===== src/rtl/cop0_exception_if.sv =====
// CP0 exception-unit bus between the control decoder (master) and CP0 (slave).
// Optional feature macro: CP0_IRQ_EN adds the level-sensitive irq line.
interface cop0_exception_if;
  logic        valid;
  logic        exc_ri;
  logic        exc_sys;
  logic        exc_ret;
  logic        cowrite;
  logic [4:0]  co_addr;
  logic [31:0] co_wdata;
  logic [31:0] pc;
`ifdef CP0_IRQ_EN
  logic        irq;
`endif
  logic [31:0] co_rdata;
  logic        user_mode;
  logic        redirect;
  logic [31:0] redirect_pc;

  modport master (
`ifdef CP0_IRQ_EN
    output irq,
`endif
    output valid, exc_ri, exc_sys, exc_ret, cowrite, co_addr, co_wdata, pc,
    input  co_rdata, user_mode, redirect, redirect_pc
  );

  modport slave (
`ifdef CP0_IRQ_EN
    input  irq,
`endif
    input  valid, exc_ri, exc_sys, exc_ret, cowrite, co_addr, co_wdata, pc,
    output co_rdata, user_mode, redirect, redirect_pc
  );
endinterface


===== src/rtl/cop0_exception.sv =====
// CP0 exception unit: STATUS/CAUSE/EPC, exception/ERET sequencing and a
// one-cycle registered PC redirect. Optional macro CP0_IRQ_EN enables the
// external interrupt (INT) source.
module cop0_exception (
  input  logic               clk,
  input  logic               reset,
  cop0_exception_if.slave    bus
);
  typedef enum logic {IDLE, FLUSH} state_t;

  localparam logic [4:0]  IDX_STATUS = 5'd12;
  localparam logic [4:0]  IDX_CAUSE  = 5'd13;
  localparam logic [4:0]  IDX_EPC    = 5'd14;
  localparam logic [4:0]  CODE_INT   = 5'd0;
  localparam logic [4:0]  CODE_SYS   = 5'd8;
  localparam logic [4:0]  CODE_RI    = 5'd10;
  localparam logic [31:0] EXC_VECTOR = 32'h0000_0080;

  state_t      state, state_d;
  logic        ie, pie, um, pum;
  logic        ie_d, pie_d, um_d, pum_d;
  logic [4:0]  code, code_d;
  logic [31:0] epc, epc_d;
  logic        redirect, redirect_d;
  logic [31:0] redirect_pc, redirect_pc_d;
  logic        int_req;
  logic        exc_take;
  logic [4:0]  exc_code;

`ifdef CP0_IRQ_EN
  assign int_req = bus.irq & ie;
`else
  assign int_req = 1'b0;
`endif

  // Event selection and next-state computation for the FSM and CP0 registers
  always_comb begin
    state_d       = state;
    ie_d          = ie;
    pie_d         = pie;
    um_d          = um;
    pum_d         = pum;
    code_d        = code;
    epc_d         = epc;
    redirect_d    = 1'b0;
    redirect_pc_d = redirect_pc;
    exc_take      = 1'b0;
    exc_code      = CODE_INT;

    unique case (state)
      IDLE: begin
        if (bus.valid) begin
          if (bus.exc_ri) begin
            exc_take = 1'b1;
            exc_code = CODE_RI;
          end else if (bus.exc_sys) begin
            exc_take = 1'b1;
            exc_code = CODE_SYS;
          end else if (int_req) begin
            exc_take = 1'b1;
            exc_code = CODE_INT;
          end

          if (exc_take) begin
            epc_d         = bus.pc;
            code_d        = exc_code;
            pum_d         = um;
            pie_d         = ie;
            um_d          = 1'b0;
            ie_d          = 1'b0;
            redirect_d    = 1'b1;
            redirect_pc_d = EXC_VECTOR;
            state_d       = FLUSH;
          end else if (bus.exc_ret) begin
            um_d          = pum;
            ie_d          = pie;
            redirect_d    = 1'b1;
            redirect_pc_d = epc;
            state_d       = FLUSH;
          end else if (bus.cowrite) begin
            unique case (bus.co_addr)
              IDX_STATUS: begin
                ie_d  = bus.co_wdata[0];
                pie_d = bus.co_wdata[1];
                um_d  = bus.co_wdata[4];
                pum_d = bus.co_wdata[5];
              end
              IDX_CAUSE: code_d = bus.co_wdata[6:2];
              IDX_EPC:   epc_d  = bus.co_wdata;
              default:   ;
            endcase
          end
        end
      end
      FLUSH: state_d = IDLE;
      default: state_d = IDLE;
    endcase
  end

  // State and register update with synchronous reset
  always_ff @(posedge clk) begin
    if (reset) begin
      state       <= IDLE;
      ie          <= 1'b0;
      pie         <= 1'b0;
      um          <= 1'b0;
      pum         <= 1'b0;
      code        <= '0;
      epc         <= '0;
      redirect    <= 1'b0;
      redirect_pc <= '0;
    end else begin
      state       <= state_d;
      ie          <= ie_d;
      pie         <= pie_d;
      um          <= um_d;
      pum         <= pum_d;
      code        <= code_d;
      epc         <= epc_d;
      redirect    <= redirect_d;
      redirect_pc <= redirect_pc_d;
    end
  end

  // MFC0 read mux on current register contents
  always_comb begin
    bus.co_rdata = '0;
    unique case (bus.co_addr)
      IDX_STATUS: bus.co_rdata = {26'd0, pum, um, 2'b00, pie, ie};
      IDX_CAUSE:  bus.co_rdata = {25'd0, code, 2'b00};
      IDX_EPC:    bus.co_rdata = epc;
      default:    bus.co_rdata = '0;
    endcase
  end

  assign bus.user_mode   = um;
  assign bus.redirect    = redirect;
  assign bus.redirect_pc = redirect_pc;
endmodule


===== src/flat_wrapper.sv =====
// flat-port wrapper written by rule: the top's interface ports become plain ports
module cop0_exception_flat 
  (clk, reset, bus_valid, bus_exc_ri, bus_exc_sys, bus_exc_ret, bus_cowrite, bus_co_addr, bus_co_wdata, bus_pc, bus_co_rdata, bus_user_mode, bus_redirect, bus_redirect_pc);
  cop0_exception_if bus_i ();
  input  logic clk;
  input  logic reset;
  input wire logic [$bits(bus_i.valid)-1:0] bus_valid;
  input wire logic [$bits(bus_i.exc_ri)-1:0] bus_exc_ri;
  input wire logic [$bits(bus_i.exc_sys)-1:0] bus_exc_sys;
  input wire logic [$bits(bus_i.exc_ret)-1:0] bus_exc_ret;
  input wire logic [$bits(bus_i.cowrite)-1:0] bus_cowrite;
  input wire logic [$bits(bus_i.co_addr)-1:0] bus_co_addr;
  input wire logic [$bits(bus_i.co_wdata)-1:0] bus_co_wdata;
  input wire logic [$bits(bus_i.pc)-1:0] bus_pc;
  output wire logic [$bits(bus_i.co_rdata)-1:0] bus_co_rdata;
  output wire logic [$bits(bus_i.user_mode)-1:0] bus_user_mode;
  output wire logic [$bits(bus_i.redirect)-1:0] bus_redirect;
  output wire logic [$bits(bus_i.redirect_pc)-1:0] bus_redirect_pc;
  assign bus_i.valid = bus_valid;
  assign bus_i.exc_ri = bus_exc_ri;
  assign bus_i.exc_sys = bus_exc_sys;
  assign bus_i.exc_ret = bus_exc_ret;
  assign bus_i.cowrite = bus_cowrite;
  assign bus_i.co_addr = bus_co_addr;
  assign bus_i.co_wdata = bus_co_wdata;
  assign bus_i.pc = bus_pc;
  assign bus_co_rdata = bus_i.co_rdata;
  assign bus_user_mode = bus_i.user_mode;
  assign bus_redirect = bus_i.redirect;
  assign bus_redirect_pc = bus_i.redirect_pc;
  cop0_exception u_core (.clk(clk), .reset(reset), .bus(bus_i));
endmodule

===== config.mk =====
export PLATFORM = ihp-sg13g2
export DESIGN_NAME = cop0_exception_flat
export DESIGN_NICKNAME = d
export VERILOG_FILES = /design/src/rtl/cop0_exception_if.sv /design/src/rtl/cop0_exception.sv /design/src/flat_wrapper.sv
export SDC_FILE = /design/constraint.sdc
export NUM_CORES = 1
export LEC_CHECK = 0
export ABC_AREA = 0
export CAP_MARGIN = 20
export CORE_AREA = 30 30 160 214
export DETAILED_ROUTE_END_ITERATION = 10
export DIE_AREA = 0 0 190 244
export DONT_BUFFER_PORTS = 1
export GPL_TIMING_DRIVEN = 0
export HOLD_SLACK_MARGIN = 0.1
export PLACE_DENSITY = 0.55
export SYNTH_ARGS = -nofsm -noshare
export SYNTH_HDL_FRONTEND = slang
export SYNTH_SLANG_ARGS = --single-unit

===== constraint.sdc =====
create_clock -name clk -period 1.3 [get_ports clk]
set_input_delay 0.065 -clock clk [delete_from_list [all_inputs] [get_ports clk]]
set_output_delay 0.065 -clock clk [all_outputs]
set_load 0.005 [all_outputs]

===== ihp-sg13g2_excerpts/config.mk =====
# Some lines of ihp-sg13g2/config.mk
# The design's config.mk overrides what is set with ?=.
export DONT_USE_CELLS += \
sg13g2_lgcp_1 \
sg13g2_sighold \
sg13g2_slgcp_1 \
sg13g2_dfrbp_2
export MIN_ROUTING_LAYER    ?= Metal2
export MAX_ROUTING_LAYER    ?= Metal5

===== ihp-sg13g2_excerpts/tech.lef =====
# Some lines of ihp-sg13g2/lef/sg13g2_tech.lef
LAYER Metal1
  TYPE ROUTING ;
  DIRECTION HORIZONTAL ;
  PITCH 0.42 ;
  WIDTH 0.16 ;
END Metal1
LAYER Metal2
  TYPE ROUTING ;
  DIRECTION VERTICAL ;
  PITCH 0.48 ;
  WIDTH 0.20 ;
END Metal2
LAYER Metal3
  TYPE ROUTING ;
  DIRECTION HORIZONTAL ;
  PITCH 0.42 ;
  WIDTH 0.20 ;
END Metal3
LAYER Metal4
  TYPE ROUTING ;
  DIRECTION VERTICAL ;
  PITCH 0.48 ;
  WIDTH 0.20 ;
END Metal4
LAYER Metal5
  TYPE ROUTING ;
  DIRECTION HORIZONTAL ;
  PITCH 0.42 ;
  WIDTH 0.20 ;
END Metal5
# Some lines of ihp-sg13g2/lef/sg13g2_stdcell.lef
SITE CoreSite
  CLASS CORE ;
  SIZE 0.48 BY 3.78 ;
END CoreSite

===== ihp-sg13g2_excerpts/setRC.tcl =====
# Some lines of ihp-sg13g2/setRC.tcl
# Resistance in kohm and capacitance in pF, per um of wire. Final timing uses extracted values instead.
set_layer_rc -layer Metal2 -resistance 2.53519E-03 -capacitance 1.69121E-04
set_layer_rc -layer Metal3 -resistance 1.54329E-03 -capacitance 1.82832E-04
set_layer_rc -layer Metal4 -resistance 6.31424E-04 -capacitance 1.66454E-04
set_layer_rc -layer Metal5 -resistance 6.84051E-04 -capacitance 8.57431E-05
set_wire_rc -signal -resistance 2.07259E-03 -capacitance 1.73072E-04
set_wire_rc -clock -resistance 2.48603E-03 -capacitance 1.44812E-04

===== ihp-sg13g2_excerpts/cells.lib =====
/* An excerpt, not the whole library; the values are those that the flow read. It holds, for a
   selection of cell families, the type with the most total area after synthesis of the first run.
   It also covers part of the worst setup path after synthesis of the first run. Some of that path's
   arcs have their delay table, in full. The other tables are samples, cut to their first index
   points. Other cells, attributes and tables are omitted. */
/* ihp-sg13g2/lib/sg13g2_stdcell_typ_1p20V_25C.lib */
library (sg13g2_stdcell_typ_1p20V_25C) {
  delay_model : table_lookup;
  capacitive_load_unit (1,pf);
  leakage_power_unit : "1pW";
  time_unit : "1ns";
  voltage_unit : "1V";
  input_threshold_pct_fall : 50;
  input_threshold_pct_rise : 50;
  nom_temperature : 25;
  nom_voltage : 1.2;
  output_threshold_pct_fall : 50;
  output_threshold_pct_rise : 50;
  slew_lower_threshold_pct_fall : 20;
  slew_lower_threshold_pct_rise : 20;
  slew_upper_threshold_pct_fall : 80;
  slew_upper_threshold_pct_rise : 80;
  operating_conditions (sg13g2_stdcell_typ_1p20V_25C) {
    process : 1;
    temperature : 25;
    voltage : 1.2;
  }
  lu_table_template (TIMING_DELAY_7x7ds1) {
    variable_1 : input_net_transition;
    variable_2 : total_output_net_capacitance;
  }
  power_lut_template (passive_POWER_7x1ds1) {
    variable_1 : input_transition_time;
  }
  cell (sg13g2_a221oi_1) {
    area : 14.5152;
    cell_leakage_power : 157.856;
    pin (Y) {
      direction : "output";
      function : "!((A1*A2)+(B1*B2)+C1)";
    }
    pin (A1) {
      direction : "input";
      capacitance : 0.00296655;
    }
    pin (A2) {
      direction : "input";
      capacitance : 0.00300247;
    }
    pin (B1) {
      direction : "input";
      capacitance : 0.00292453;
    }
    pin (B2) {
      direction : "input";
      capacitance : 0.00302059;
    }
    pin (C1) {
      direction : "input";
      capacitance : 0.0028559;
    }
  }
  cell (sg13g2_dfrbpq_1) {
    area : 48.9888;
    cell_leakage_power : 510.516;
    pin (Q) {
      direction : "output";
      function : "IQ";
    }
    pin (CLK) {
      direction : "input";
      capacitance : 0.00276968;
      internal_power () {
        rise_power (passive_POWER_7x1ds1) {
          index_1 ("0.0186, 0.0966");
          values ( \
            "0.0110468, 0.0106605" \
          );
        }
      }
    }
    pin (D) {
      direction : "input";
      capacitance : 0.00141962;
    }
    pin (RESET_B) {
      direction : "input";
      capacitance : 0.00508666;
    }
    ff (IQ,IQN) {
      clear : "RESET_B'";
      clocked_on : "CLK";
      next_state : "D";
    }
  }
  cell (sg13g2_inv_1) {
    area : 5.4432;
    cell_leakage_power : 63.0032;
    pin (Y) {
      direction : "output";
      function : "!(A)";
    }
    pin (A) {
      direction : "input";
      capacitance : 0.00286745;
    }
  }
  cell (sg13g2_mux2_1) {
    area : 18.144;
    cell_leakage_power : 246.339;
    pin (X) {
      direction : "output";
      function : "(!S*A0)+(S*A1)";
    }
    pin (A0) {
      direction : "input";
      capacitance : 0.00278055;
    }
    pin (A1) {
      direction : "input";
      capacitance : 0.00288461;
    }
    pin (S) {
      direction : "input";
      capacitance : 0.00505031;
    }
  }
  cell (sg13g2_nand3b_1) {
    area : 12.7008;
    pin (Y) {
      direction : "output";
      function : "!(!A_N*B*C)";
      timing () {
        related_pin : "A_N";
        timing_sense : positive_unate;
        timing_type : combinational;
        cell_fall (TIMING_DELAY_7x7ds1) {
          index_1 ("0.0186, 0.0966, 0.174, 0.3294, 0.6408, 1.263, 2.5074");
          index_2 ("0.001, 0.0234, 0.039, 0.0648, 0.108, 0.18, 0.3");
          values ( \
            "0.0761481, 0.214057, 0.307378, 0.461502, 0.71923, 1.14883, 1.86472", \
            "0.107709, 0.245637, 0.339225, 0.493611, 0.751407, 1.18122, 1.89755", \
            "0.127132, 0.265134, 0.35891, 0.513288, 0.772956, 1.2013, 1.91731", \
            "0.155041, 0.292877, 0.386609, 0.541097, 0.799201, 1.22905, 1.94541", \
            "0.192686, 0.330485, 0.424028, 0.578499, 0.836764, 1.26663, 1.98261", \
            "0.239366, 0.381156, 0.473999, 0.627672, 0.88559, 1.31557, 2.03175", \
            "0.293573, 0.447047, 0.540555, 0.693723, 0.950757, 1.38022, 2.09688" \
          );
        }
      }
    }
    pin (A_N) {
      direction : "input";
      capacitance : 0.00222256;
    }
    pin (B) {
      direction : "input";
      capacitance : 0.00297309;
    }
    pin (C) {
      direction : "input";
      capacitance : 0.00298984;
    }
  }
  cell (sg13g2_nor2_1) {
    area : 7.2576;
    cell_leakage_power : 82.9235;
    pin (Y) {
      direction : "output";
      function : "!(A+B)";
    }
    pin (A) {
      direction : "input";
      capacitance : 0.00304068;
    }
    pin (B) {
      direction : "input";
      capacitance : 0.00291906;
    }
  }
  cell (sg13g2_o21ai_1) {
    area : 9.072;
    pin (Y) {
      direction : "output";
      function : "!((A1+A2)*B1)";
      timing () {
        related_pin : "A1";
        timing_sense : negative_unate;
        timing_type : combinational;
        cell_fall (TIMING_DELAY_7x7ds1) {
          index_1 ("0.0186, 0.0966, 0.174, 0.3294, 0.6408, 1.263, 2.5074");
          index_2 ("0.001, 0.0234, 0.039, 0.0648, 0.108, 0.18, 0.3");
          values ( \
            "0.0463427, 0.141384, 0.206096, 0.312835, 0.491527, 0.788969, 1.28459", \
            "0.0732122, 0.176555, 0.241735, 0.348663, 0.527427, 0.824863, 1.32033", \
            "0.089886, 0.206298, 0.274053, 0.382101, 0.560917, 0.858647, 1.35448", \
            "0.11147, 0.254549, 0.329951, 0.444608, 0.626838, 0.925009, 1.42063", \
            "0.137592, 0.328458, 0.419869, 0.550991, 0.749079, 1.05726, 1.55546", \
            "0.166737, 0.433131, 0.552685, 0.716619, 0.949946, 1.29328, 1.81636", \
            "0.199399, 0.565233, 0.732938, 0.954609, 1.25187, 1.66783, 2.264" \
          );
        }
      }
    }
    pin (A1) {
      direction : "input";
      capacitance : 0.00337155;
    }
    pin (A2) {
      direction : "input";
      capacitance : 0.0033406;
    }
    pin (B1) {
      direction : "input";
      capacitance : 0.00320963;
    }
  }
}

* Use of the excerpt's cells after synthesis of the first run
** Instances and area
- dfrbpq_1 :: number 74, area of all instances 3625.2 um^2
- mux2_1 :: number 34, area of all instances 616.9 um^2
- a221oi_1 :: number 33, area of all instances 479.0 um^2
- nor2_1 :: number 65, area of all instances 471.7 um^2
- inv_1 :: number 44, area of all instances 239.5 um^2
- o21ai_1 :: number 8, area of all instances 72.6 um^2
- nand3b_1 :: number 2, area of all instances 25.4 um^2
- other types (17) :: number 150, area of all instances 1402.9 um^2
- total :: number 410, area of all instances 6933.2 um^2

* Worst setup path after synthesis of the first run, arc by arc
OpenSTA, ideal clock, no wires.
** Launch
- Kind :: input to register
- Input arrival :: 0.0650 ns
** Arcs
- nand3b_1 :: timing arc A_N to Y, edge in and out fall to fall, input transition 0.0000 ns, output load 0.0022 pF, cell delay 0.0762 ns, arrival at the output 0.1412 ns
- buf_1 :: timing arc A to X, edge in and out fall to fall, input transition 0.0465 ns, output load 0.0195 pF, cell delay 0.1103 ns, arrival at the output 0.2516 ns
- nor3_2 :: timing arc C to Y, edge in and out fall to rise, input transition 0.0686 ns, output load 0.0189 pF, cell delay 0.1438 ns, arrival at the output 0.3953 ns
- o21ai_1 :: timing arc A1 to Y, edge in and out rise to fall, input transition 0.1574 ns, output load 0.0022 pF, cell delay 0.0926 ns, arrival at the output 0.4879 ns
- buf_1 :: timing arc A to X, edge in and out fall to fall, input transition 0.0494 ns, output load 0.0136 pF, cell delay 0.0971 ns, arrival at the output 0.5850 ns
- buf_2 :: timing arc A to X, edge in and out fall to fall, input transition 0.0518 ns, output load 0.0295 pF, cell delay 0.1152 ns, arrival at the output 0.7002 ns
- a221oi_1 :: timing arc A2 to Y, edge in and out fall to rise, input transition 0.0576 ns, output load 0.0014 pF, cell delay 0.1374 ns, arrival at the output 0.8376 ns
** At the end point
- Arrival time :: 0.8376 ns
- Data required time :: 1.1617 ns
- Slack :: 0.3240 ns

==> report_table.html, run 1 <==
<table>
<tr><th>Metric</th><th>Value</th></tr>
<tr><th colspan="2">Job</th></tr>
<tr><td>Max capacitance violation total</td><td>0</td></tr>
<tr><th colspan="2">Worst setup path</th></tr>
<tr><td>Kind of critical path</td><td>in -&gt; reg</td></tr>
<tr><td>Maximum fanout count along the critical path</td><td>8</td></tr>
<tr><td>Worst setup EP type</td><td>flop</td></tr>
<tr><td>Worst flop-to-flop path startpoint</td><td>u_core.state</td></tr>
<tr><td>Required time of the critical path</td><td>1470 ps</td></tr>
<tr><td>Endpoint of the most critical register-to-register path</td><td>u_core.bus.redirect_pc[16]</td></tr>
<tr><td>CP endpoint</td><td>u_core.code[1]</td></tr>
<tr><td>WP data arrival</td><td>about 1400 ps</td></tr>
<tr><td>CP max-delay cell</td><td>sg13g2_dlygate4sd3_1</td></tr>
<tr><td>Logic depth of the worst register-to-register path</td><td>8</td></tr>
<tr><td>Largest stage delay on the critical path</td><td>410 ps</td></tr>
<tr><td>Critical path startpoint category</td><td>input port</td></tr>
<tr><td>CP startpoint</td><td>reset</td></tr>
<tr><td>Critical path, cell by cell</td><td>dlygate4sd3_1 &gt; buf_1 &gt; buf_1 &gt; nor2_1 &gt; o21ai_1 &gt; dlygate4sd3_1 &gt; a21oi_1</td></tr>
<tr><td>Minimum setup slack among reg-to-reg paths</td><td>90 ps</td></tr>
<tr><th colspan="2">Worst hold path</th></tr>
<tr><td>Type of the tightest min-delay check</td><td>in -&gt; reg</td></tr>
<tr><th colspan="2">Run status</th></tr>
<tr><td>Failing checks</td><td>fanout limit</td></tr>
<tr><td>Outcome</td><td>finished with violations</td></tr>
<tr><th colspan="2">Routing</th></tr>
<tr><td>Average vias per placed instance</td><td>5.98</td></tr>
<tr><td>Detailed-router iteration count before antenna repair</td><td>4</td></tr>
<tr><td>Average wire per standard cell</td><td>37.4 um</td></tr>
<tr><td>Metal3 wire len</td><td>between 9000 and 10000 um</td></tr>
<tr><td>Routed wire length</td><td>23000 um</td></tr>
<tr><td>Routed length on Metal2</td><td>13000 um</td></tr>
<tr><td>DRC violation count after routing</td><td>0</td></tr>
<tr><td>Post-route ant nets</td><td>0</td></tr>
<tr><td>Overall via count from detail_route</td><td>3669</td></tr>
<tr><td>Metal4 WL post-DR</td><td>863 um</td></tr>
<tr><td>Initial DRC Count</td><td>between 300 and 400</td></tr>
<tr><th colspan="2">Pwr</th></tr>
<tr><td>Power per cell area</td><td>663 mW/mm^2</td></tr>
<tr><td>VDD IR-drop max</td><td>~0.019 V</td></tr>
<tr><td>Total power consumption of the routed design</td><td>~6500 uW</td></tr>
<tr><td>Leakage power</td><td>0.922 uW</td></tr>
<tr><th colspan="2">Timing</th></tr>
<tr><td>Fin. Hold Viols</td><td>0</td></tr>
<tr><td>Maximum clock frequency</td><td>822 MHz</td></tr>
<tr><td>Final critical path time including I/O delays and setup</td><td>around 1200 ps</td></tr>
<tr><td>Tcrit/Tclk final</td><td>93.5%</td></tr>
<tr><td>Setup violators final</td><td>0</td></tr>
<tr><td>Slew @ Worst Pin</td><td>336 ps</td></tr>
<tr><td>Largest clock skew in the final design</td><td>5.31 ps</td></tr>
<tr><td>Min setup slack post-route</td><td>roughly 84 ps</td></tr>
<tr><td>RSZ-0062 raised after global routing</td><td>no</td></tr>
<tr><td>Max-fanout violation count</td><td>1</td></tr>
<tr><td>Max-slew violations</td><td>0</td></tr>
<tr><td>Post-route worst hold slack</td><td>~120 ps</td></tr>
<tr><td>Worst slew margin relative to its limit</td><td>about 87%</td></tr>
<tr><th colspan="2">Placed design</th></tr>
<tr><td>Pre-CTS worst setup slack</td><td>-150 ps</td></tr>
<tr><td>DP Wirelength</td><td>18300 um</td></tr>
<tr><td>Post-Place Cells</td><td>516</td></tr>
<tr><td>Port Buffer Count</td><td>0</td></tr>
<tr><td>RD Place Congestion</td><td>0.558</td></tr>
<tr><th colspan="2">Synthesis</th></tr>
<tr><td>Post-synth top area cell</td><td>sg13g2_dfrbpq_1</td></tr>
<tr><td>Mean area per synthesized cell</td><td>about 17 sq um</td></tr>
<tr><td>Most repeated cell in the gate-level netlist after synthesis</td><td>sg13g2_dfrbpq_1</td></tr>
<tr><td>Count of state elements after synthesis</td><td>74</td></tr>
<tr><td>Top cells by area in the synthesized netlist</td><td>sg13g2_dfrbpq_1 (52%), sg13g2_mux2_1 (8.9%), sg13g2_a221oi_1 (6.9%)</td></tr>
<tr><td>Share of the synthesized area in the top cell type</td><td>52.3%</td></tr>
<tr><td>Number of cells produced by synthesis</td><td>410</td></tr>
<tr><td>Warnings from Yosys</td><td>1</td></tr>
<tr><td>Netlist area before placement</td><td>0.00693 sq mm</td></tr>
<tr><td>Seq/Total Area, Yosys</td><td>52.3%</td></tr>
<tr><td>Top flip-flop cell by instance count after synthesis</td><td>sg13g2_dfrbpq_1</td></tr>
<tr><td>Top cells by count, synth</td><td>sg13g2_dfrbpq_1 (74), sg13g2_nor2_1 (65), sg13g2_inv_1 (44)</td></tr>
<tr><td>Library cells used by synthesis</td><td>24</td></tr>
<tr><th colspan="2">CTS</th></tr>
<tr><td>Clock input transition at the sequential cells of the worst setup and hold paths</td><td>30 ps</td></tr>
<tr><td>TritonCTS clock tree</td><td>built</td></tr>
<tr><td>Clock root buffer</td><td>sg13g2_buf_8</td></tr>
<tr><td>Maximum level of the CTS H-tree</td><td>4</td></tr>
<tr><td>Later-pin clock latency in the skew report</td><td>about 290 ps</td></tr>
<tr><td># clock sinks</td><td>74</td></tr>
<tr><td>Number of buffers on the longest clock path</td><td>2</td></tr>
<tr><td>Clock buffers created by TritonCTS</td><td>17</td></tr>
<tr><th colspan="2">Layout</th></tr>
<tr><td>Area growth from synthesis to final layout</td><td>40.5%</td></tr>
<tr><td>Core occupancy in the finished layout</td><td>41.4%</td></tr>
<tr><td>Layout Nets</td><td>around 690</td></tr>
<tr><td>Proportion of layout cells with a drive suffix above 1</td><td>about 7.3%</td></tr>
<tr><td>Number of cells in the finished layout apart from fillers</td><td>614</td></tr>
<tr><td>Antenna Cells</td><td>0</td></tr>
<tr><th colspan="2">Floorplan</th></tr>
<tr><td>Number of primary I/O pins</td><td>~140</td></tr>
<tr><td>Die Wd</td><td>around 190 um</td></tr>
<tr><td>Placeable core area</td><td>0.0235 sq mm</td></tr>
<tr><td>Starting Density</td><td>29.5%</td></tr>
<tr><td>Height of the die</td><td>about 240 um</td></tr>
<tr><td>TAP cells</td><td>0</td></tr>
<tr><td>Number of core rows</td><td>between 40 and 50</td></tr>
<tr><td>Die area</td><td>0.0464 sq mm</td></tr>
<tr><th colspan="2">GRT</th></tr>
<tr><td>Vias in the first global route</td><td>approximately 3800</td></tr>
<tr><td>Maximum number of pins on one net before global-route repair</td><td>17</td></tr>
<tr><td>Overflow left after global routing</td><td>0</td></tr>
<tr><td>Antenna violations before repair</td><td>0</td></tr>
<tr><td>First-pass GRT wire length</td><td>32200 um</td></tr>
<tr><td>GRT Total Usage</td><td>6.66%</td></tr>
</table>
==> logic make-up (layout without fill, tap and decap cells) <==
family,Yosys count,after routing,share of synthesized area [%]
multiplexers,34,34,8.90
AND/OR/NAND/NOR,125,125,15.0
AO/OA/AOI/OAI,94,94,16.1
buffers and inverters,82,213,7.59
flip-flops,74,74,52.3
other,1,74,0.105
==> worst min-delay path by stage <==
stage               cells past startpoint  slack, ps        endpoint             from
floorplan                               2        180  u_core.code[0]  bus_co_wdata[2]
global placement                        2        180  u_core.code[4]  bus_co_wdata[6]
CTS                                     4        100  u_core.code[4]   bus_co_addr[1]
detailed placement                      2        190  u_core.code[4]  bus_co_wdata[6]
global route                            4        130  u_core.code[2]   bus_co_addr[1]
finish                                  4        120  u_core.code[2]   bus_co_addr[1]
==> routing by layer <==
metal | vias up | share of wire (%) | global-route usage, %
Metal5 | - | 0.0044 | 0
Metal4 | 2 | 3.8 | 0.302
Metal3 | 109 | 40 | 9.30
Metal2 | 1738 | 57 | 18.1
Metal1 | 1820 | - | -
==> final cells by class <==
type	count	area, sq um
Buffer	38	292
Clock inverter	6	32.7
Multi-Input combinational cell	253	2780
Tie cell	74	537
Sequential cell	74	3630
Fill cell	1451	13800
Clock buffer	17	749
Inverter	44	240
Timing Repair Buffer	108	1480
==> through the flow <==
step	instance area [sq um]	setup TNS, ps
floorplan	7460	0
finish	9740	0
global route	9740	0
detailed placement	7700	-6130
CTS	9680	0
global placement	7460	0
==> registers in the layout, summed over array words and instances, names as in the netlist <==
name	flops
u_core.epc	32
u_core.ie	1
u_core.pum	1
u_core.bus.redirect_pc	32
u_core.code	5
u_core.state	1
u_core.pie	1
u_core.bus.user_mode	1
==> repair_timing <==
action | CTS | global route
hold buffers | 72 | 0
setup buffers | 0 | 3
setup endpoints to repair | 56 | 68
cloned | 0 | 0
resized for setup | 10 | 14
endpoints found under the hold margin | 44 | 0
pin swaps | 0 | 1
==> placed cells by master (no fill, tap or decap), drive strengths merged, types with 5 or more instances in the layout <==
cell / count
a21oi: 11
a221oi: 33
a22oi: 38
and2: 25
buf: 91
dfrbpq: 74
dlygate4sd3: 72
inv: 50
mux2: 34
nand2: 8
nand2b: 6
nand4: 5
nor2: 65
o21ai: 8
tiehi: 74
==> critical path, delay by kind of cell <==
family          cells  cell delay [ps]
compound gates      2              110
simple gates        1               90
buf+inv             4             1110
==> report_power, final <==
| part | internal (uW) | switching [uW] |
|---|---|---|
| Combinational | 273 | 261 |
| Clock | 1850 | 800 |
| Sequential | 3210 | 56.4 |
No activity file was read; power rests on OpenSTA's default activity.
==> inputs of run 2 (changes only) <==
--- a/config.mk
+++ b/config.mk
@@ -13,7 +13,7 @@
 export DONT_BUFFER_PORTS = 1
 export GPL_TIMING_DRIVEN = 0
 export HOLD_SLACK_MARGIN = 0.1
-export PLACE_DENSITY = 0.55
+export PLACE_DENSITY_LB_ADDON = 0.08
 export SYNTH_ARGS = -nofsm -noshare
 export SYNTH_HDL_FRONTEND = slang
 export SYNTH_SLANG_ARGS = --single-unit
==> report_table.html, run 2 (synthesis gave the netlist of run 1 again) <==
<table>
<tr><th>Metric</th><th>Value</th></tr>
<tr><th colspan="2">Worst setup path</th></tr>
<tr><td>Worst flop-to-flop path startpoint</td><td>u_core.state</td></tr>
<tr><td>Worst setup EP type</td><td>flop</td></tr>
<tr><td>Logic depth of the worst register-to-register path</td><td>7 (-1)</td></tr>
<tr><td>Required time of the critical path</td><td>1470 ps (about the same)</td></tr>
<tr><td>Kind of critical path</td><td>in -&gt; reg</td></tr>
<tr><td>Critical path, cell by cell</td><td>dlygate4sd3_1 &gt; buf_1 &gt; buf_1 &gt; nor2_1 &gt; o21ai_1 &gt; dlygate4sd3_1 &gt; a21oi_1</td></tr>
<tr><td>Buffer and inverter count on the worst path</td><td>4 (unchanged)</td></tr>
<tr><td>Largest stage delay on the critical path</td><td>400 ps (about the same)</td></tr>
<tr><td>CP max-delay cell</td><td>sg13g2_dlygate4sd3_1</td></tr>
<tr><td>Maximum fanout count along the critical path</td><td>8 (unchanged)</td></tr>
<tr><td>WP data arrival</td><td>1370 ps (about the same)</td></tr>
<tr><td>Minimum setup slack among reg-to-reg paths</td><td>100 ps (about the same)</td></tr>
<tr><td>Endpoint of the most critical register-to-register path</td><td>u_core.epc[27]</td></tr>
<tr><td>Dominant delay contributor by cell family on the critical path</td><td>buffers and inverters</td></tr>
<tr><td>Critical path startpoint category</td><td>input port</td></tr>
<tr><th colspan="2">Routing</th></tr>
<tr><td>Overall via count from detail_route</td><td>3534 (-3.7%)</td></tr>
<tr><td>Post-route ant nets</td><td>0 (unchanged)</td></tr>
<tr><td>Average vias per placed instance</td><td>5.76 (-3.7%)</td></tr>
<tr><td>Average wire per standard cell</td><td>37.6 um (+0.51%)</td></tr>
<tr><td>DRC violation count after routing</td><td>0 (unchanged)</td></tr>
<tr><td>Detailed-router iteration count before antenna repair</td><td>4 (unchanged)</td></tr>
<tr><td>Routed wire length</td><td>23100 um (+0.51%)</td></tr>
<tr><td>Initial DRC Count</td><td>180 (-46%)</td></tr>
<tr><th colspan="2">CTS</th></tr>
<tr><td>Number of buffers on the longest clock path</td><td>2 (unchanged)</td></tr>
<tr><td>Clock root buffer</td><td>sg13g2_buf_8</td></tr>
<tr><td>TritonCTS clock tree</td><td>built</td></tr>
<tr><td>Later-pin clock latency in the skew report</td><td>300 ps (about the same)</td></tr>
<tr><td># clock sinks</td><td>74 (unchanged)</td></tr>
<tr><td>Clock input transition at the sequential cells of the worst setup and hold paths</td><td>30 ps (about the same)</td></tr>
<tr><td>Clock buffers created by TritonCTS</td><td>17 (unchanged)</td></tr>
<tr><td>Maximum level of the CTS H-tree</td><td>4 (unchanged)</td></tr>
<tr><th colspan="2">Layout</th></tr>
<tr><td>Filler cell count in the final layout</td><td>1479 (+1.9%)</td></tr>
<tr><td>Area growth from synthesis to final layout</td><td>40.3%</td></tr>
<tr><td>Top library cells by usage in the layout, fill and taps aside</td><td>sg13g2_tiehi (74), sg13g2_dlygate4sd3_1 (73), sg13g2_dfrbpq_1 (73)</td></tr>
<tr><td>Most frequent standard cell in the layout excluding fill and tap cells</td><td>sg13g2_tiehi</td></tr>
<tr><td>Layout Nets</td><td>686 (unchanged)</td></tr>
<tr><td>Registers with the highest flip-flop counts</td><td>u_core.bus.redirect_pc: 32 flops, u_core.epc: 32 flops, u_core.code: 5 flops</td></tr>
<tr><td>Antenna Cells</td><td>0 (unchanged)</td></tr>
<tr><td>Proportion of layout cells with a drive suffix above 1</td><td>7.00% (-0.33 points)</td></tr>
<tr><td>Core occupancy in the finished layout</td><td>41.4% (-0.046 points)</td></tr>
<tr><td>Final design area excluding fillers</td><td>0.00973 sq mm (-0.11%)</td></tr>
<tr><th colspan="2">GRT</th></tr>
<tr><td>Metal2 layer usage reported by global route</td><td>17.9% (-0.18 points)</td></tr>
<tr><td>GRT Total Usage</td><td>6.71% (+0.057 points)</td></tr>
<tr><td>Antenna violations before repair</td><td>0 (unchanged)</td></tr>
<tr><td>First-pass GRT wire length</td><td>32200 um (about the same)</td></tr>
<tr><td>Maximum number of pins on one net before global-route repair</td><td>17 (unchanged)</td></tr>
<tr><td>Vias in the first global route</td><td>3704 (-2.4%)</td></tr>
<tr><td>Peak-usage layer in the global routing report</td><td>Metal2</td></tr>
<tr><td>Global routing Metal3 resource utilization</td><td>9.59% (+0.29 points)</td></tr>
<tr><td>Metal4 demand-to-capacity share in global routing</td><td>0.370% (+0.068 points)</td></tr>
<tr><td>Overflow left after global routing</td><td>0 (unchanged)</td></tr>
<tr><th colspan="2">Timing</th></tr>
<tr><td>Worst slew margin relative to its limit</td><td>85.3% (-1.3 points)</td></tr>
<tr><td>Tcrit/Tclk final</td><td>92.9% (-0.62 points)</td></tr>
<tr><td>RSZ-0062 raised after global routing</td><td>no</td></tr>
<tr><td>Slew @ Worst Pin</td><td>368 ps (+32.2 ps)</td></tr>
<tr><td>Max-slew violations</td><td>0 (unchanged)</td></tr>
<tr><td>Post-Route Setup TNS</td><td>0 ps (unchanged)</td></tr>
<tr><td>Fin. Hold Viols</td><td>0 (unchanged)</td></tr>
<tr><td>Max-fanout violation count</td><td>1 (unchanged)</td></tr>
<tr><td>Setup violators final</td><td>0 (unchanged)</td></tr>
<tr><td>Final critical path time including I/O delays and setup</td><td>1210 ps (-8.00 ps)</td></tr>
<tr><td>Maximum clock frequency</td><td>828 MHz (+0.66%)</td></tr>
<tr><td>Largest clock skew in the final design</td><td>11.4 ps (+6.13 ps)</td></tr>
<tr><td>Post-route worst hold slack</td><td>69.6 ps (-47.4 ps)</td></tr>
<tr><th colspan="2">Pwr</th></tr>
<tr><td>Proportion of power drawn by flip-flops and latches</td><td>50.7% (about the same)</td></tr>
<tr><td>Cell internal pwr</td><td>5330 uW (about the same)</td></tr>
<tr><td>Total power consumption of the routed design</td><td>6450 uW (-0.12%)</td></tr>
<tr><td>Power share of the combinational group</td><td>8.2% (about the same)</td></tr>
<tr><td>Power per cell area</td><td>663 mW/mm^2 (about the same)</td></tr>
<tr><td>Switching power total</td><td>1110 uW (-0.50%)</td></tr>
<tr><td>Clock Power Share</td><td>41.1% (about the same)</td></tr>
<tr><td>VDD IR-drop max</td><td>0.00428 V (-78%)</td></tr>
<tr><td>Leakage power</td><td>0.917 uW (-0.51%)</td></tr>
<tr><td>Net switching fraction of the power</td><td>17.3% (-0.065 points)</td></tr>
<tr><th colspan="2">Worst hold path</th></tr>
<tr><td>Hold EP</td><td>u_core.ie</td></tr>
<tr><td>Type of the tightest min-delay check</td><td>in -&gt; reg</td></tr>
<tr><td>Cell depth of the worst min-delay path</td><td>3 (-1)</td></tr>
<tr><td>Launch point of the worst hold path</td><td>bus_co_addr[0]</td></tr>
<tr><th colspan="2">Placed design</th></tr>
<tr><td>DP Area</td><td>0.00770 sq mm (unchanged)</td></tr>
<tr><td>Port Buffer Count</td><td>0 (unchanged)</td></tr>
<tr><td>DP Wirelength</td><td>18400 um (+0.56%)</td></tr>
<tr><td>RD Place Congestion</td><td>0.542 (-2.9%)</td></tr>
<tr><th colspan="2">Floorplan</th></tr>
<tr><td>Placeable core area</td><td>0.0235 sq mm (unchanged)</td></tr>
<tr><td>TAP cells</td><td>0 (unchanged)</td></tr>
<tr><td>Starting Density</td><td>29.5% (unchanged)</td></tr>
<tr><td>Number of core rows</td><td>48 (unchanged)</td></tr>
<tr><td>Die area</td><td>0.0464 sq mm (unchanged)</td></tr>
<tr><td>Height of the die</td><td>244 um (unchanged)</td></tr>
<tr><td>Die Wd</td><td>190 um (unchanged)</td></tr>
<tr><td>Number of primary I/O pins</td><td>142 (unchanged)</td></tr>
<tr><th colspan="2">Run status</th></tr>
<tr><td>Outcome</td><td>finished with violations</td></tr>
<tr><td>Failing checks</td><td>fanout limit</td></tr>
<tr><th colspan="2">Job</th></tr>
<tr><td>Max capacitance violation total</td><td>0 (unchanged)</td></tr>
</table>
## run 2: cell count changes in the layout (fill, tap and decap cells not counted)
cell,delta
sg13g2_buf_1,+1
sg13g2_buf_4,-3
sg13g2_buf_2,+1
sg13g2_dlygate4sd3_1,+1
## run 2: final cells by class
cell class | instances | area, sq um | area share [%]
plain buffers | 38 | 290 | 2.98
clock buffers | 17 | 749 | 7.70
clock inverters | 6 | 32.7 | 0.336
inverters | 44 | 240 | 2.46
multi-input cells | 253 | 2780 | 28.6
flip-flops and latches | 74 | 3630 | 37.3
tie cells | 74 | 537 | 5.52
repair buffers | 108 | 1470 | 15.1
## run 2: worst register-to-register path, stage by stage (launching register included)
cell and delay (ps):
sg13g2_dfrbpq_2 220, sg13g2_nand2b_1 110, sg13g2_a21o_1 70, sg13g2_buf_1 140, sg13g2_buf_1 150, sg13g2_buf_2 170, sg13g2_nor2_1 70, sg13g2_a221oi_1 130
## run 2: power groups by stage
stage	registers [uW]	logic, uW	clock network (uW)
after floorplan	3270	257	0
after global placement	3300	349	0
after detailed placement	3300	380	0
after CTS	3270	526	2700
after global routing	3280	586	2790
final	3270	530	2650
## run 2: timing repair
item,CTS,global route
hold buffers,74,0
setup buffers,0,2
resized for setup,7,12
pin swaps,0,1
endpoints found under the setup margin,49,74
hold endpoints to repair,45,0
## run 2: per-stage QoR
step | setup slack, ps | cells
final | 91.9 | 614
after global routing | 3.28 | 614
after CTS | 0.754 | 613
after detailed placement | -193 | 516
after global placement | 23.0 | 483
after floorplan | 324 | 483
## run 2: worst max-delay path by stage
| stage | depth (start not counted) | slack [ps] | end | from |
|---|---|---|---|---|
| floorplan | 7 | 320 | u_core.epc[0] | bus_co_addr[4] |
| global placement | 7 | 20 | u_core.epc[25] | bus_exc_ri |
| detailed placement | 9 | -190 | u_core.epc[26] | bus_exc_ri |
| CTS | 7 | 0.8 | bus_co_rdata[1] | bus_co_addr[4] |
| global route | 8 | 3 | u_core.bus.redirect_pc[10] | u_core.state |
| finish | 7 | 90 | u_core.code[1] | reset |
## run 2: layer usage
metal / up-vias / wire (um)
Metal5: - / 0
Metal4: 0 / 491
Metal3: 60 / 9270
Metal2: 1648 / 13300
Metal1: 1826 / -
==> inputs of run 3 (changes only) <==
==> constraint.sdc (replaced) <==
create_clock -name clk -period 1.38 [get_ports clk]
set_input_delay 0.138 -clock clk [delete_from_list [all_inputs] [get_ports clk]]
set_output_delay 0.138 -clock clk [all_outputs]
set_load 0.005 [all_outputs]
==> report_table.html, run 3 (synthesis gave the netlist of run 1 again) <==
<table>
<tr><th>Metric</th><th>Value</th></tr>
<tr><th colspan="2">Timing</th></tr>
<tr><td>Tcrit/Tclk final</td><td>92.9%</td></tr>
<tr><td>Fin. Hold Viols</td><td>0 (unchanged)</td></tr>
<tr><td>Largest clock skew in the final design</td><td>11.5 ps (+0.0600 ps)</td></tr>
<tr><td>Setup violators final</td><td>0 (unchanged)</td></tr>
<tr><td>Slew @ Worst Pin</td><td>363 ps (-4.79 ps)</td></tr>
<tr><td>Maximum clock frequency</td><td>780 MHz</td></tr>
<tr><td>Max-slew violations</td><td>0 (unchanged)</td></tr>
<tr><td>Post-Route Setup TNS</td><td>0 ps (unchanged)</td></tr>
<tr><td>Max-fanout violation count</td><td>1 (unchanged)</td></tr>
<tr><td>Final critical path time including I/O delays and setup</td><td>1280 ps</td></tr>
<tr><td>Worst slew margin relative to its limit</td><td>85.5% (+0.19 points)</td></tr>
<tr><td>Min setup slack post-route</td><td>97.3 ps (+5.42 ps)</td></tr>
<tr><th colspan="2">Worst setup path</th></tr>
<tr><td>Required time of the critical path</td><td>1550 ps (+80 ps)</td></tr>
<tr><td>Critical path startpoint category</td><td>flop</td></tr>
<tr><td>Kind of critical path</td><td>reg -&gt; reg</td></tr>
<tr><td>Maximum fanout count along the critical path</td><td>8 (unchanged)</td></tr>
<tr><td>Minimum setup slack among reg-to-reg paths</td><td>100 ps (about the same)</td></tr>
<tr><td>WP data arrival</td><td>1450 ps (+80 ps)</td></tr>
<tr><td>Worst setup EP type</td><td>flop</td></tr>
<tr><th colspan="2">Job</th></tr>
<tr><td>Max capacitance violation total</td><td>0 (unchanged)</td></tr>
<tr><th colspan="2">Floorplan</th></tr>
<tr><td>TAP cells</td><td>0 (unchanged)</td></tr>
<tr><td>Height of the die</td><td>244 um (unchanged)</td></tr>
<tr><td>Die area</td><td>0.0464 sq mm (unchanged)</td></tr>
<tr><td>Starting Density</td><td>29.5% (unchanged)</td></tr>
<tr><td>Placeable core area</td><td>0.0235 sq mm (unchanged)</td></tr>
<tr><td>Number of primary I/O pins</td><td>142 (unchanged)</td></tr>
<tr><td>Number of core rows</td><td>48 (unchanged)</td></tr>
<tr><td>Die Wd</td><td>190 um (unchanged)</td></tr>
<tr><th colspan="2">Layout</th></tr>
<tr><td>Layout Nets</td><td>660 (-3.8%)</td></tr>
<tr><td>Sequential standard cell area</td><td>0.00363 sq mm (unchanged)</td></tr>
<tr><td>Filler cell count in the final layout</td><td>1507 (+1.9%)</td></tr>
<tr><td>Area growth from synthesis to final layout</td><td>33.9%</td></tr>
<tr><td>Proportion of layout cells with a drive suffix above 1</td><td>5.78% (-1.2 points)</td></tr>
<tr><td>Final design area excluding fillers</td><td>0.00929 sq mm (-4.6%)</td></tr>
<tr><td>Antenna Cells</td><td>0 (unchanged)</td></tr>
<tr><td>Top library cells by usage in the layout, fill and taps aside</td><td>sg13g2_tiehi (74), sg13g2_dfrbpq_1 (73), sg13g2_nor2_1 (65)</td></tr>
<tr><td>Most frequent standard cell in the layout excluding fill and tap cells</td><td>sg13g2_tiehi</td></tr>
<tr><td>Footprint of the multi-input gates</td><td>0.00278 sq mm (unchanged)</td></tr>
<tr><td>Registers with the highest flip-flop counts</td><td>u_core.bus.redirect_pc: 32 flops, u_core.epc: 32 flops, u_core.code: 5 flops</td></tr>
<tr><th colspan="2">Pwr</th></tr>
<tr><td>Cell internal pwr</td><td>4980 uW (-6.6%)</td></tr>
<tr><td>Leakage power</td><td>0.935 uW (+1.9%)</td></tr>
<tr><td>VDD IR-drop max</td><td>0.00418 V (-2.3%)</td></tr>
<tr><td>Proportion of power drawn by flip-flops and latches</td><td>51.2% (+0.5 points)</td></tr>
<tr><td>Switching power total</td><td>1040 uW (-6.9%)</td></tr>
<tr><td>Power share of the combinational group</td><td>7.4% (-0.8 points)</td></tr>
<tr><td>Power per cell area</td><td>648 mW/mm^2 (-2.2%)</td></tr>
<tr><td>Clock Power Share</td><td>41.4% (+0.3 points)</td></tr>
<tr><td>Net switching fraction of the power</td><td>17.2% (-0.046 points)</td></tr>
<tr><th colspan="2">CTS</th></tr>
<tr><td>Number of buffers on the longest clock path</td><td>2 (unchanged)</td></tr>
<tr><td>Maximum level of the CTS H-tree</td><td>4 (unchanged)</td></tr>
<tr><td># clock sinks</td><td>74 (unchanged)</td></tr>
<tr><td>Clock buffers created by TritonCTS</td><td>17 (unchanged)</td></tr>
<tr><td>Later-pin clock latency in the skew report</td><td>300 ps (about the same)</td></tr>
<tr><td>Clock input transition at the sequential cells of the worst setup and hold paths</td><td>30 ps (about the same)</td></tr>
<tr><td>Clock root buffer</td><td>sg13g2_buf_8</td></tr>
<tr><td>TritonCTS clock tree</td><td>built</td></tr>
<tr><th colspan="2">Routing</th></tr>
<tr><td>Routed length on Metal2</td><td>12800 um (-3.9%)</td></tr>
<tr><td>Average wire per standard cell</td><td>38.1 um (+1.3%)</td></tr>
<tr><td>DRC violation count after routing</td><td>0 (unchanged)</td></tr>
<tr><td>Detailed-router iteration count before antenna repair</td><td>4 (unchanged)</td></tr>
<tr><td>Metal3 wire len</td><td>9260 um (about the same)</td></tr>
<tr><td>Routed wire length</td><td>22400 um (-3.0%)</td></tr>
<tr><td>Overall via count from detail_route</td><td>3368 (-4.7%)</td></tr>
<tr><td>Average vias per placed instance</td><td>5.73 (-0.48%)</td></tr>
<tr><td>Initial DRC Count</td><td>170 (-5.6%)</td></tr>
<tr><td>Metal4 WL post-DR</td><td>324 um (-34%)</td></tr>
<tr><td>Post-route ant nets</td><td>0 (unchanged)</td></tr>
<tr><th colspan="2">GRT</th></tr>
<tr><td>Metal4 demand-to-capacity share in global routing</td><td>0.311% (-0.058 points)</td></tr>
<tr><td>GRT Total Usage</td><td>6.51% (-0.20 points)</td></tr>
<tr><td>Vias in the first global route</td><td>3578 (-3.4%)</td></tr>
<tr><td>Peak-usage layer in the global routing report</td><td>Metal2</td></tr>
<tr><td>Overflow left after global routing</td><td>0 (unchanged)</td></tr>
<tr><td>First-pass GRT wire length</td><td>31200 um (-3.2%)</td></tr>
<tr><td>Maximum number of pins on one net before global-route repair</td><td>17 (unchanged)</td></tr>
<tr><td>Antenna violations before repair</td><td>0 (unchanged)</td></tr>
<tr><td>Global routing Metal3 resource utilization</td><td>9.60% (about the same)</td></tr>
<tr><td>Metal2 layer usage reported by global route</td><td>17.1% (-0.87 points)</td></tr>
<tr><th colspan="2">Run status</th></tr>
<tr><td>Failing checks</td><td>fanout limit</td></tr>
<tr><td>Outcome</td><td>finished with violations</td></tr>
<tr><th colspan="2">Placed design</th></tr>
<tr><td>DP Wirelength</td><td>18400 um (unchanged)</td></tr>
<tr><td>DP Area</td><td>0.00770 sq mm (unchanged)</td></tr>
<tr><td>Pre-CTS worst setup slack</td><td>-186 ps (+7.00 ps)</td></tr>
<tr><td>Port Buffer Count</td><td>0 (unchanged)</td></tr>
<tr><td>RD Place Congestion</td><td>0.542 (unchanged)</td></tr>
<tr><th colspan="2">Worst hold path</th></tr>
<tr><td>Type of the tightest min-delay check</td><td>in -&gt; reg</td></tr>
</table>
run 3: changes by cell type in the layout (fill, tap and decap cells not counted):
cell,previous run,this run
sg13g2_buf_1,50,60
sg13g2_buf_2,23,13
sg13g2_buf_4,0,1
sg13g2_dlygate4sd3_1,73,46
run 3: metrics by stage:
step           cells  util (%)  hold WS [ps]  total power, uW
3_5_place_dp     516      32.8           263             3460
2_1_floorplan    483         -           249             3320
6_report         588      39.5           111             6020
5_1_grt          588      39.5           101             6210
3_3_place_gp     483      31.7           259             3430
4_1_cts          584      39.2           100             6070
run 3: worst max-delay path, cell delays in order (launching register included):
cell	delay, ps
sg13g2_dfrbpq_2	210
sg13g2_nor2b_1	90
sg13g2_and3_1	130
sg13g2_buf_1	160
sg13g2_buf_1	160
sg13g2_buf_1	220
sg13g2_a22oi_1	120
sg13g2_nor2_1	70
run 3: power by group through the flow:
stage | sequential (uW) | combinational (uW) | clock (uW)
after global placement | 3100 | 329 | 0
after detailed placement | 3110 | 358 | 0
after floorplan | 3080 | 243 | 0
after global routing | 3090 | 494 | 2630
final | 3080 | 444 | 2490
after CTS | 3080 | 441 | 2540
run 3: area by class of cell:
| cell class | count | share of cell area [%] |
|---|---|---|
| clock buffers | 17 | 8.07 |
| flip-flops and latches | 74 | 39.1 |
| repair buffers | 82 | 11.1 |
| multi-input cells | 253 | 30.0 |
| inverters | 44 | 2.58 |
| plain buffers | 38 | 3.11 |
| clock inverters | 6 | 0.352 |
| tie cells | 74 | 5.78 |
run 3: per-layer routing:
layer / share of wire (%) / vias up
Metal5: 0 / -
Metal4: 1.4 / 0
Metal3: 41 / 30
Metal2: 57 / 1563
Metal1: - / 1775
run 3: worst paths after layout:
path / from / end / cells after the start
max: u_core.state / u_core.bus.redirect_pc[10] / 7
min: bus_pc[4] / u_core.epc[4] / 3
min reg2reg: u_core.code[3] / u_core.code[3] / 2
max reg2reg: u_core.state / u_core.bus.redirect_pc[10] / 7
run 3: timing repair:
action	in CTS	in global routing
endpoints found under the hold margin	31	1
hold buffers	45	1
pin swaps	0	1
setup buffers	0	3
setup endpoints to repair	40	59
resized for setup	4	7
